## config.mk

```make
export PLATFORM = ihp-sg13g2
export DESIGN_NAME = bf16_pack
export DESIGN_NICKNAME = d
export VERILOG_FILES = /design/src/rtl/bf16_pack.sv
export SDC_FILE = /design/constraint.sdc
export NUM_CORES = 1
export LEC_CHECK = 0
export BUFFER_PORTS_ARGS = -buffer_cell sg13g2_buf_4
export CAP_MARGIN = 20
export CORE_MARGIN = 22
export CORE_UTILIZATION = 42
export CTS_BUF_LIST = sg13g2_buf_8
export CTS_CLUSTER_DIAMETER = 80
export DETAILED_ROUTE_END_ITERATION = 12
export GPL_ROUTABILITY_DRIVEN = 1
export RECOVER_POWER = 50
export SYNTH_ARGS = -nofsm -noshare
export SYNTH_HDL_FRONTEND = slang
export SYNTH_SLANG_ARGS = --single-unit
```

## constraint.sdc

```tcl
create_clock -name clk_i -period 1.91 [get_ports clk_i]
set_input_delay 0.382 -clock clk_i [delete_from_list [all_inputs] [get_ports clk_i]]
set_output_delay 0.382 -clock clk_i [all_outputs]
set_load 0.005 [all_outputs]
```

## src/rtl/bf16_pack.sv

```systemverilog
// Rounds a normalised bf16 candidate (8-bit significand plus G/R/S) and packs
// it into bfloat16. Stage 1 classifies and rounds; stage 2 resolves range and packs.
module bf16_pack (
    input  logic        clk_i,
    input  logic        rst_ni,
    input  logic        in_valid_i,
    output logic        in_ready_o,
    input  logic        sign_i,
    input  logic [9:0]  exp_i,
    input  logic [10:0] mant_i,
    input  logic        is_nan_i,
    input  logic        is_inf_i,
    input  logic        is_zero_i,
    input  logic        invalid_i,
    input  logic [1:0]  rm_i,
    output logic        out_valid_o,
    input  logic        out_ready_i,
    output logic [15:0] result_o,
    output logic        overflow_o,
    output logic        underflow_o,
    output logic        inexact_o,
    output logic        invalid_o
);

    typedef enum logic [1:0] {
        CLS_FIN  = 2'd0,
        CLS_ZERO = 2'd1,
        CLS_INF  = 2'd2,
        CLS_NAN  = 2'd3
    } cls_t;

    localparam logic [1:0] RM_RNE = 2'b00;
    localparam logic [1:0] RM_RTZ = 2'b01;
    localparam logic [1:0] RM_RUP = 2'b10;

    function automatic logic round_inc(input logic [1:0] rm, input logic s,
                                       input logic l, input logic g,
                                       input logic r, input logic st);
        logic inc;
        unique case (rm)
            2'b00:   inc = g & (r | st | l);
            2'b01:   inc = 1'b0;
            2'b10:   inc = ~s & (g | r | st);
            default: inc = s & (g | r | st);
        endcase
        return inc;
    endfunction

    // Overflow saturates to Inf only when rounding is allowed to move away from zero.
    function automatic logic [15:0] sat_result(input logic [1:0] rm, input logic s);
        logic to_inf;
        if (rm == RM_RNE)      to_inf = 1'b1;
        else if (rm == RM_RTZ) to_inf = 1'b0;
        else if (rm == RM_RUP) to_inf = ~s;
        else                   to_inf = s;
        return to_inf ? {s, 8'hFF, 7'h00} : {s, 15'h7F7F};
    endfunction

    logic adv_p2;
    logic vld_p1, vld_p2;

    assign adv_p2      = ~vld_p2 | out_ready_i;
    assign in_ready_o  = ~vld_p1 | adv_p2;
    assign out_valid_o = vld_p2;

    // ---- stage 0 -> 1: classify and round ----
    cls_t               cls_s0;
    logic               inc_s0, carry_s0, grs_s0;
    logic [6:0]         frac_s0;
    logic signed [10:0] exp_s0;

    always_comb begin
        cls_s0 = CLS_FIN;
        if (is_nan_i | invalid_i) cls_s0 = CLS_NAN;
        else if (is_inf_i)        cls_s0 = CLS_INF;
        else if (is_zero_i)       cls_s0 = CLS_ZERO;
    end

    assign grs_s0   = |mant_i[2:0];
    assign inc_s0   = round_inc(rm_i, sign_i, mant_i[3], mant_i[2], mant_i[1], mant_i[0]);
    assign carry_s0 = inc_s0 & (&mant_i[10:3]);
    assign frac_s0  = mant_i[9:3] + {6'd0, inc_s0};
    assign exp_s0   = $signed({exp_i[9], exp_i}) + $signed({10'd0, carry_s0});

    cls_t               cls_p1;
    logic               sign_p1, inv_p1, inexact_p1;
    logic [1:0]         rm_p1;
    logic [6:0]         frac_p1;
    logic signed [10:0] exp_p1;

    always_ff @(posedge clk_i or negedge rst_ni) begin
        if (!rst_ni)         vld_p1 <= 1'b0;
        else if (in_ready_o) vld_p1 <= in_valid_i;
    end

    always_ff @(posedge clk_i) begin
        if (in_valid_i && in_ready_o) begin
            cls_p1     <= cls_s0;
            sign_p1    <= sign_i;
            inv_p1     <= invalid_i;
            inexact_p1 <= grs_s0;
            rm_p1      <= rm_i;
            frac_p1    <= frac_s0;
            exp_p1     <= exp_s0;
        end
    end

    // ---- stage 1 -> 2: range check and pack ----
    logic        ovf_s1, unf_s1;
    logic [15:0] res_s1;
    logic [3:0]  flags_s1;

    assign ovf_s1 = (exp_p1 >= 11'sd255);
    assign unf_s1 = (exp_p1 <= 11'sd0);

    always_comb begin
        res_s1   = 16'h0000;
        flags_s1 = 4'b0000;
        unique case (cls_p1)
            CLS_NAN: begin
                res_s1   = 16'h7FC0;
                flags_s1 = {3'b000, inv_p1};
            end
            CLS_INF:  res_s1 = {sign_p1, 8'hFF, 7'h00};
            CLS_ZERO: res_s1 = {sign_p1, 15'h0000};
            default: begin
                if (ovf_s1) begin
                    res_s1   = sat_result(rm_p1, sign_p1);
                    flags_s1 = 4'b1010;
                end else if (unf_s1) begin
                    res_s1   = {sign_p1, 15'h0000};
                    flags_s1 = 4'b0110;
                end else begin
                    res_s1   = {sign_p1, exp_p1[7:0], frac_p1};
                    flags_s1 = {2'b00, inexact_p1, 1'b0};
                end
            end
        endcase
    end

    // Output registers are reset too so result/flags read zero while in reset.
    always_ff @(posedge clk_i or negedge rst_ni) begin
        if (!rst_ni) begin
            vld_p2      <= 1'b0;
            result_o    <= 16'h0000;
            overflow_o  <= 1'b0;
            underflow_o <= 1'b0;
            inexact_o   <= 1'b0;
            invalid_o   <= 1'b0;
        end else if (adv_p2) begin
            vld_p2 <= vld_p1;
            if (vld_p1) begin
                result_o <= res_s1;
                {overflow_o, underflow_o, inexact_o, invalid_o} <= flags_s1;
            end
        end
    end

endmodule

```

==> impl_metrics.ini, run 1 <==
[run_status]
status = complete, no violations

[global_routing]
track_usage_pct = 5.19
overflow = 0
grt_util_metal2_pct = 12.9
grt_pass1_wl_um = 12300
grt_max_degree = 9
busiest_layer = Metal2
grt_util_metal3_pct = 8.41
grt_pass1_vias = 2059
use_metal4_pct = 0
antenna_found_initial = 0

[logic_synthesis]
yosys-top-cells-area = dfrbpq_1 52%, nand2_1 9.3%, xnor2_1 5.2%
ys_ff_latch = 47
syn_inst = 260
synth_common_cells = 57 x nand2_1, 47 x dfrbpq_1, 24 x o21ai_1
netlist_area_um2 = 4440
synth.most_common_cell = nand2_1
synth.top_cell.area_share_pct = 51.8
ys_warn_count = 1
ys.flop_type = dfrbpq_1
synth_cell_types = 32
yosysSeqAreaShare_pct = 51.8
syn_avg_cell_area_um2 = 17.1
yosys.area.top_type = dfrbpq_1

[timing]
clock_skew_ps = 1.99
finalSetupViolCount = 0
fin_tns_setup_ps = 0
tightestPinTransition_ps = 421
fanout_violations = 0
max_freq_ghz = 0.732
slew_headroom_pct = 83.2
timing.final.crit_period_ps = 1370
fin_crit_sh_pct = 71.5
maxSlewViolCount = 0
hold_violations = 0
rsz0062_at_grt = no

[min_path]
min_to = overflow_o
hold_start = overflow_o
hold_class = reg2reg
min_path_cells = 2

[cells_and_area]
drive_gt1_share_pct = 14.6
nFillCells = 605
layout.nets = 388
multiInputGateArea_um2 = 1910
register_area_um2 = 2300
antennaDiodeCount = 0
area_growth_syn_to_layout_pct = 25.8

[place]
routabilityCongestion = 0.521
dpl.hpwl_um = 6520
numPortBuffers = 53

[floorplan]
fp-row-count = 27
die_w_um = 147
chipHeight_um = 147
tapCellCount = 0
io_pins = 54
initial_core_util_pct = 42.4
die_area_um2 = 21600
coreArea_um2 = 10500

[clocking]
h-tree-depth = 3
cts_resized = 0
cts.sinks = 47
cts_max_path_buffers = 2
cts_tree = done
clkSlewWorstSetupHoldPaths_ps = 30
clk_latency_ps = 170
ctsHoldBuffers = 0
cts_buffers = 9
cts_root_buf = buf_8
cts_setup_buffers = 0

[pwr]
leakage_nw = 332
ir_drop_uv = 3400
finalPower_w = 0.00230
powerDensity_nw_per_um2 = 412

[detailed_routing]
wl_per_cell_um = 21.9
vias = 1979
routed_via_density = 5.57
wirelength_um = 7770
post-route-drc-count = 0
ant_nets = 0
drt_first_pass_iters = 4
drt_iter0_drc = 96

[worst_setup_path]
path_cells = buf_4 > and4_1 > nand4_1 > buf_1 > nor4_2 > xnor2_1 > o21ai_1
required_ps = 1960
rr_endpoint = result_o[4]
worstPathMaxFanout = 6
start_kind = input port
cp_num_buf_inv = 2
timing.rr.start = cls_p1[1]
endpoint_kind = register
worstPathArrival_ps = 1420
reg2regPathDepth = 5
critPathSlowestCell = nand4_1
crit_type = in2reg
critPathTopFamily = simple AND/OR/NAND/NOR gates
reg2reg_slack_ps = 740
worst_path_largest_cell_delay_ps = 230

[run]
drv_cap = 0
[per-layer routing]
layer   wire length (um)  up-vias
Metal1                 -     1105
Metal2              3990      842
Metal4                86        0
Metal5                 0        -
Metal3              3690       32
[cell usage in the layout (no fill, tap or decap), types with 13 or more instances in the layout]
| cell | netlist | final |
|---|---|---|
| o21ai_1 | 24 | 24 |
| nor3_1 | 13 | 13 |
| buf_4 | 2 | 30 |
| tiehi | 1 | 25 |
| dlygate4sd2_1 | 0 | 22 |
| inv_1 | 15 | 16 |
| nand2_1 | 57 | 57 |
| xnor2_1 | 16 | 16 |
| buf_1 | 4 | 20 |
| dfrbpq_1 | 47 | 47 |
[worst max path at each step]
stage               startpoint   endpoint  cells after the start
CTS                  mant_i[6]  exp_p1[3]                      7
finish               mant_i[6]  exp_p1[6]                      7
global route         mant_i[6]  exp_p1[5]                      7
global placement     mant_i[6]  exp_p1[3]                      7
detailed placement   mant_i[6]  exp_p1[3]                      7
floorplan            mant_i[6]  exp_p1[2]                      6
[cell type report]
type	instances	area share [%]
Sequential cell	47	41.2
Clock inverter	1	0.0974
Multi-Input combinational cell	186	34.1
Inverter	15	1.46
Clock buffer	9	3.80
Tie cell	25	3.25
Timing Repair Buffer	72	16.1
[kinds of logic after synthesis]
group,Yosys count,share of synthesized area [%]
and+or+nand+nor,125,26.5
DFF,47,51.8
AOI/OAI and AO/OA,39,8.81
buffers and inverters,26,5.15
xor gates and xnor gates,18,5.88
muxes,4,1.63
other,1,0.163
[where the power goes]
part           internal [W]  total, W  switching, W
Clock              0.000347  0.000576      0.000228
Sequential          0.00144   0.00148     0.0000480
Combinational      0.000122  0.000243      0.000120
Total               0.00191   0.00230      0.000396
[through the flow]
step | hold slack, ps | setup WS, ps | utilization, % | cell area (um^2) | std cells
2_1_floorplan | 262 | 688 | - | 4620 | 284
3_3_place_gp | 277 | 390 | 51.4 | 5390 | 345
3_5_place_dp | 278 | 348 | 51.4 | 5390 | 345
4_1_cts | 286 | 537 | 53.4 | 5600 | 355
5_1_grt | 291 | 442 | 53.3 | 5590 | 355
6_report | 273 | 544 | 53.3 | 5590 | 355
[registers in the layout, indices dropped and copies added, names as in the netlist]
register     cells
cls_p1           2
exp_p1          11
frac_p1          7
inexact_o        1
inexact_p1       1
inv_p1           1
invalid_o        1
out_valid_o      1
overflow_o       1
result_o        16
rm_p1            2
sign_p1          1
underflow_o      1
vld_p1           1
[worst register-to-register path: cells and delay by family (launching register included)]
family        cells  stage delay, ps
simple gates      4             740
flops             1             240
buf+inv           1              80
(Power assumes the default switching activity.)
==> run 2, diff against run 1 <==
clock period = 1.4 ns   (was 1.91 ns; I/O delays follow)
==> impl_metrics.ini, run 2 (same netlist as run 1, synthesis figures left out) <==
[run_status]
status = complete, no violations

[clocking]
cts_resized = 0
clkSlewWorstSetupHoldPaths_ps = 30
h-tree-depth = 3
cts_max_path_buffers = 2
cts_buffers = 9
cts_tree = done
cts_setup_buffers = 0
cts.sinks = 47
ctsHoldBuffers = 0
clk_latency_ps = 170
cts_root_buf = buf_8

[pwr]
finalPower_w = 0.00315
ir_drop_uv = 4940
leakage_nw = 327
powerDensity_nw_per_um2 = 554

[detailed_routing]
wl_per_cell_um = 22.1
drt_first_pass_iters = 4
post-route-drc-count = 0
ant_nets = 0
wl_metal4_um = 100
routed_via_density = 5.58
drt_iter0_drc = 92
metal2Wirelength_um = 4180
vias = 2007
routed-wl-metal3_um = 3660
wirelength_um = 7950

[worst_setup_path]
worst_path_largest_cell_delay_ps = 190
worstPathMaxFanout = 8
path_cells = buf_4 > and4_1 > nand4_1 > buf_2 > nor4_2 > xnor2_1 > o21ai_1
required_ps = 1440
critPathTopFamily = simple AND/OR/NAND/NOR gates
start_kind = input port
crit_type = in2reg
worstPathArrival_ps = 1220
endpoint_kind = register
crit_cells = 7
cp_num_buf_inv = 2
critPathSlowestCell = and4_1
reg2regPathDepth = 5

[global_routing]
overflow = 0
grt_pass1_vias = 2065
antenna_found_initial = 0
track_usage_pct = 5.27
grt_max_degree = 9
grt_pass1_wl_um = 12500

[floorplan]
io_pins = 54
fp-row-count = 27
coreArea_um2 = 10500
die_w_um = 147
initial_core_util_pct = 42.4
chipHeight_um = 147
die_area_um2 = 21600
tapCellCount = 0

[cells_and_area]
largest-register = result_o
layout.nets = 393
layout_commonest_cell = nand2_1
reg_top3 = result_o x16, exp_p1 x11, frac_p1 x7
layout_common_cells = 57 x nand2_1, 47 x dfrbpq_1, 31 x buf_4
largest_reg_flops = 16
nFillCells = 618
drive_gt1_share_pct = 17.2
antennaDiodeCount = 0
fin_area_um2 = 5680
area_growth_syn_to_layout_pct = 27.9

[timing]
tightestPinTransition_ps = 437
hold_violations = 0
slew_headroom_pct = 82.6
clock_skew_ps = 1.31
timing.final.crit_period_ps = 1180
rsz0062_at_grt = no
maxSlewViolCount = 0
finalSetupViolCount = 0
max_freq_ghz = 0.850
fanout_violations = 0
fin_tns_setup_ps = 0
worst_slack_ps = 224
fin_crit_sh_pct = 84.0

[place]
routabilityCongestion = 0.521
numPortBuffers = 53
place_area_um2 = 5470
post-place-ws_ps = 37.1
dpl.hpwl_um = 6690

[run]
drv_cap = 0

[min_path]
min_path_cells = 2
hold_class = in2reg
[run 2: through the flow]
step                      instances  utilization (%)  hold WS, ps
final                           360             54.2          270
after global routing            360             54.2          260
after CTS                       360             54.3          265
after detailed placement        350             52.2          281
after global placement          350             52.2          276
after floorplan                 284                -          262
[run 2: routing by layer]
metal   track usage, %  share of wire (%)  up-vias
Metal2            13.5                 53      868
Metal4               0                1.3        2
Metal5               0              0.038        -
Metal3            8.23                 46       28
Metal1               -                  -     1109
[run 2: path summary, 6_finish.rpt]
| path | startpoint | to | slack [ps] |
|---|---|---|---|
| worst min-delay path | in_valid_i | vld_p1 | 270 |
| max in group asynchronous | rst_ni | result_o[8] | 740 |
| min in group asynchronous | rst_ni | result_o[15] | 390 |
| worst min register to register | overflow_o | overflow_o | 280 |
| worst max-delay path | mant_i[6] | exp_p1[6] | 220 |
| worst max register to register | cls_p1[1] | result_o[2] | 270 |
[run 2: worst reg2reg max path: cells and delay by family, from the launching register on]
| kind | cells | stage delay (ps) |
|---|---|---|
| buffers and inverters | 1 | 80 |
| flip-flops | 1 | 240 |
| AND/OR/NAND/NOR | 4 | 680 |
[run 2: layout make-up]
| type | instances | area (um^2) | area share [%] |
|---|---|---|---|
| Sequential cell | 47 | 2300 | 40.5 |
| Multi-Input combinational cell | 186 | 1910 | 33.5 |
| Timing Repair Buffer | 77 | 996 | 17.5 |
| Clock buffer | 9 | 212 | 3.73 |
| Tie cell | 25 | 181 | 3.19 |
| Inverter | 15 | 81.6 | 1.44 |
| Clock inverter | 1 | 5.44 | 0.0958 |
[run 2: report_power, final]
group          internal [W]  switching (W)
Sequential          0.00196      0.0000650
Combinational      0.000182       0.000167
Clock              0.000473       0.000301
==> run 3, diff against run 2 <==
clock period = 1.1 ns   (was 1.4 ns; I/O delays follow)
==> impl_metrics.ini, run 3 (same netlist as run 1, synthesis figures left out) <==
[detailed_routing]
routed_via_density = 5.35
drt_iter0_drc = 98
routed-wl-metal3_um = 3790
wl_per_cell_um = 20.9
drt_first_pass_iters = 4
vias = 2088
wirelength_um = 8140
wl_metal4_um = 55
ant_nets = 0
top_layer_used = Metal4
metal2Wirelength_um = 4300
post-route-drc-count = 0

[place]
numPortBuffers = 53
routabilityCongestion = 0.521
dpl.hpwl_um = 6910

[floorplan]
tapCellCount = 0
io_pins = 54
die_area_um2 = 21600
chipHeight_um = 147
fp-row-count = 27
die_w_um = 147
coreArea_um2 = 10500
initial_core_util_pct = 42.4

[cells_and_area]
largest_reg_flops = 16
reg_top3 = result_o x16, exp_p1 x11, frac_p1 x7
nFillCells = 580
layout.nets = 423
multiInputGateArea_um2 = 1910
register_area_um2 = 2310
layout_commonest_cell = nand2_1
drive_gt1_share_pct = 18.7
area_growth_syn_to_layout_pct = 33.3
antennaDiodeCount = 0
largest-register = result_o
layout_common_cells = 57 x nand2_1, 45 x dfrbpq_1, 41 x buf_1

[timing]
rsz0062_at_grt = yes
finalSetupViolCount = 0
maxSlewViolCount = 0
timing.final.crit_period_ps = 1020
clock_skew_ps = 1.94
fanout_violations = 0
holdWs_ps = 211
fin_tns_setup_ps = 0
slew_headroom_pct = 90.9
max_freq_ghz = 0.980
tightestPinTransition_ps = 229
fin_crit_sh_pct = 92.8
hold_violations = 0

[worst_setup_path]
critPathSlowestCell = and3_1
required_ps = 1150
cp_num_buf_inv = 2
worst_path_largest_cell_delay_ps = 200
crit_type = reg2reg
start_kind = register
worstPathArrival_ps = 1070
endpoint_kind = register
worstPathMaxFanout = 7
path_cells = buf_1 > nor4_1 > and3_1 > nor4_2 > buf_2 > nand2_1 > nand3_1
critPathTopFamily = simple AND/OR/NAND/NOR gates

[clocking]
cts_max_path_buffers = 2
h-tree-depth = 3
clkSlewWorstSetupHoldPaths_ps = 30
cts.sinks = 47
ctsHoldBuffers = 0
cts_tree = done
cts_root_buf = buf_8
cts_buffers = 9
clk_latency_ps = 170

[global_routing]
overflow = 0
grt_pass1_vias = 2128
grt_pass1_wl_um = 12800
grt_max_degree = 9
antenna_found_initial = 0
track_usage_pct = 5.36

[pwr]
powerDensity_nw_per_um2 = 684
leakage_nw = 318
ir_drop_uv = 4540

[run_status]
status = complete, no violations

[run]
drv_cap = 0

[min_path]
hold_class = in2reg
run 3: changes by cell type in the layout (fill, tap and decap cells not counted), sizes merged:
cell,delta
buf,+34
dlygate4sd2,-4
run 3: cell type report:
| type | instances | share of cell area, % |
|---|---|---|
| inverter | 15 | 1.38 |
| clock inverter | 1 | 0.0919 |
| clock buffer | 9 | 3.58 |
| timing repair buffer | 107 | 20.8 |
| sequential | 47 | 38.9 |
| tie | 25 | 3.06 |
| multi-input combinational | 186 | 32.2 |
run 3: path summary, 6_finish.rpt:
check                           start            to  slack (ps)  cells after the start
max                         exp_p1[4]   result_o[4]          80                      7
min                        in_valid_i        vld_p1         210                      2
max reg2reg                 exp_p1[4]   result_o[4]          80                      7
min reg2reg                 invalid_o     invalid_o         280                      2
max in group asynchronous      rst_ni  result_o[11]         460                      2
min in group asynchronous      rst_ni   result_o[7]         350                      1
run 3: what timing repair did:
| action | CTS | global route |
|---|---|---|
| setup buffers | 0 | 2 |
| gates resized for setup | 0 | 3 |
| setup endpoints to repair | 0 | 15 |
run 3: metrics by stage:
stage               cell area (um^2)  total power (W)  instances  setup WS [ps]  utilization (%)
floorplan                       4620          0.00281        284           40.4                -
global placement                5700          0.00308        379           -106             54.4
detailed placement              5700          0.00310        379           -132             54.4
CTS                             5920          0.00410        389           52.4             56.4
global route                    5920          0.00421        390          -23.2             56.5
finish                          5920          0.00405        390           79.2             56.5
run 3: power breakdown:
part | total, W | internal (W) | switching [W]
clock | 0.000993 | 0.000603 | 0.000390
sequential | 0.00256 | 0.00250 | 0.0000676
combinational | 0.000493 | 0.000255 | 0.000238
total | 0.00405 | 0.00335 | 0.000696
run 3: routing by layer:
layer   GRT usage [%]  up-vias
Metal1              -     1175
Metal2           13.0      892
Metal3           8.92       21
Metal4              0        0
Metal5              0        -
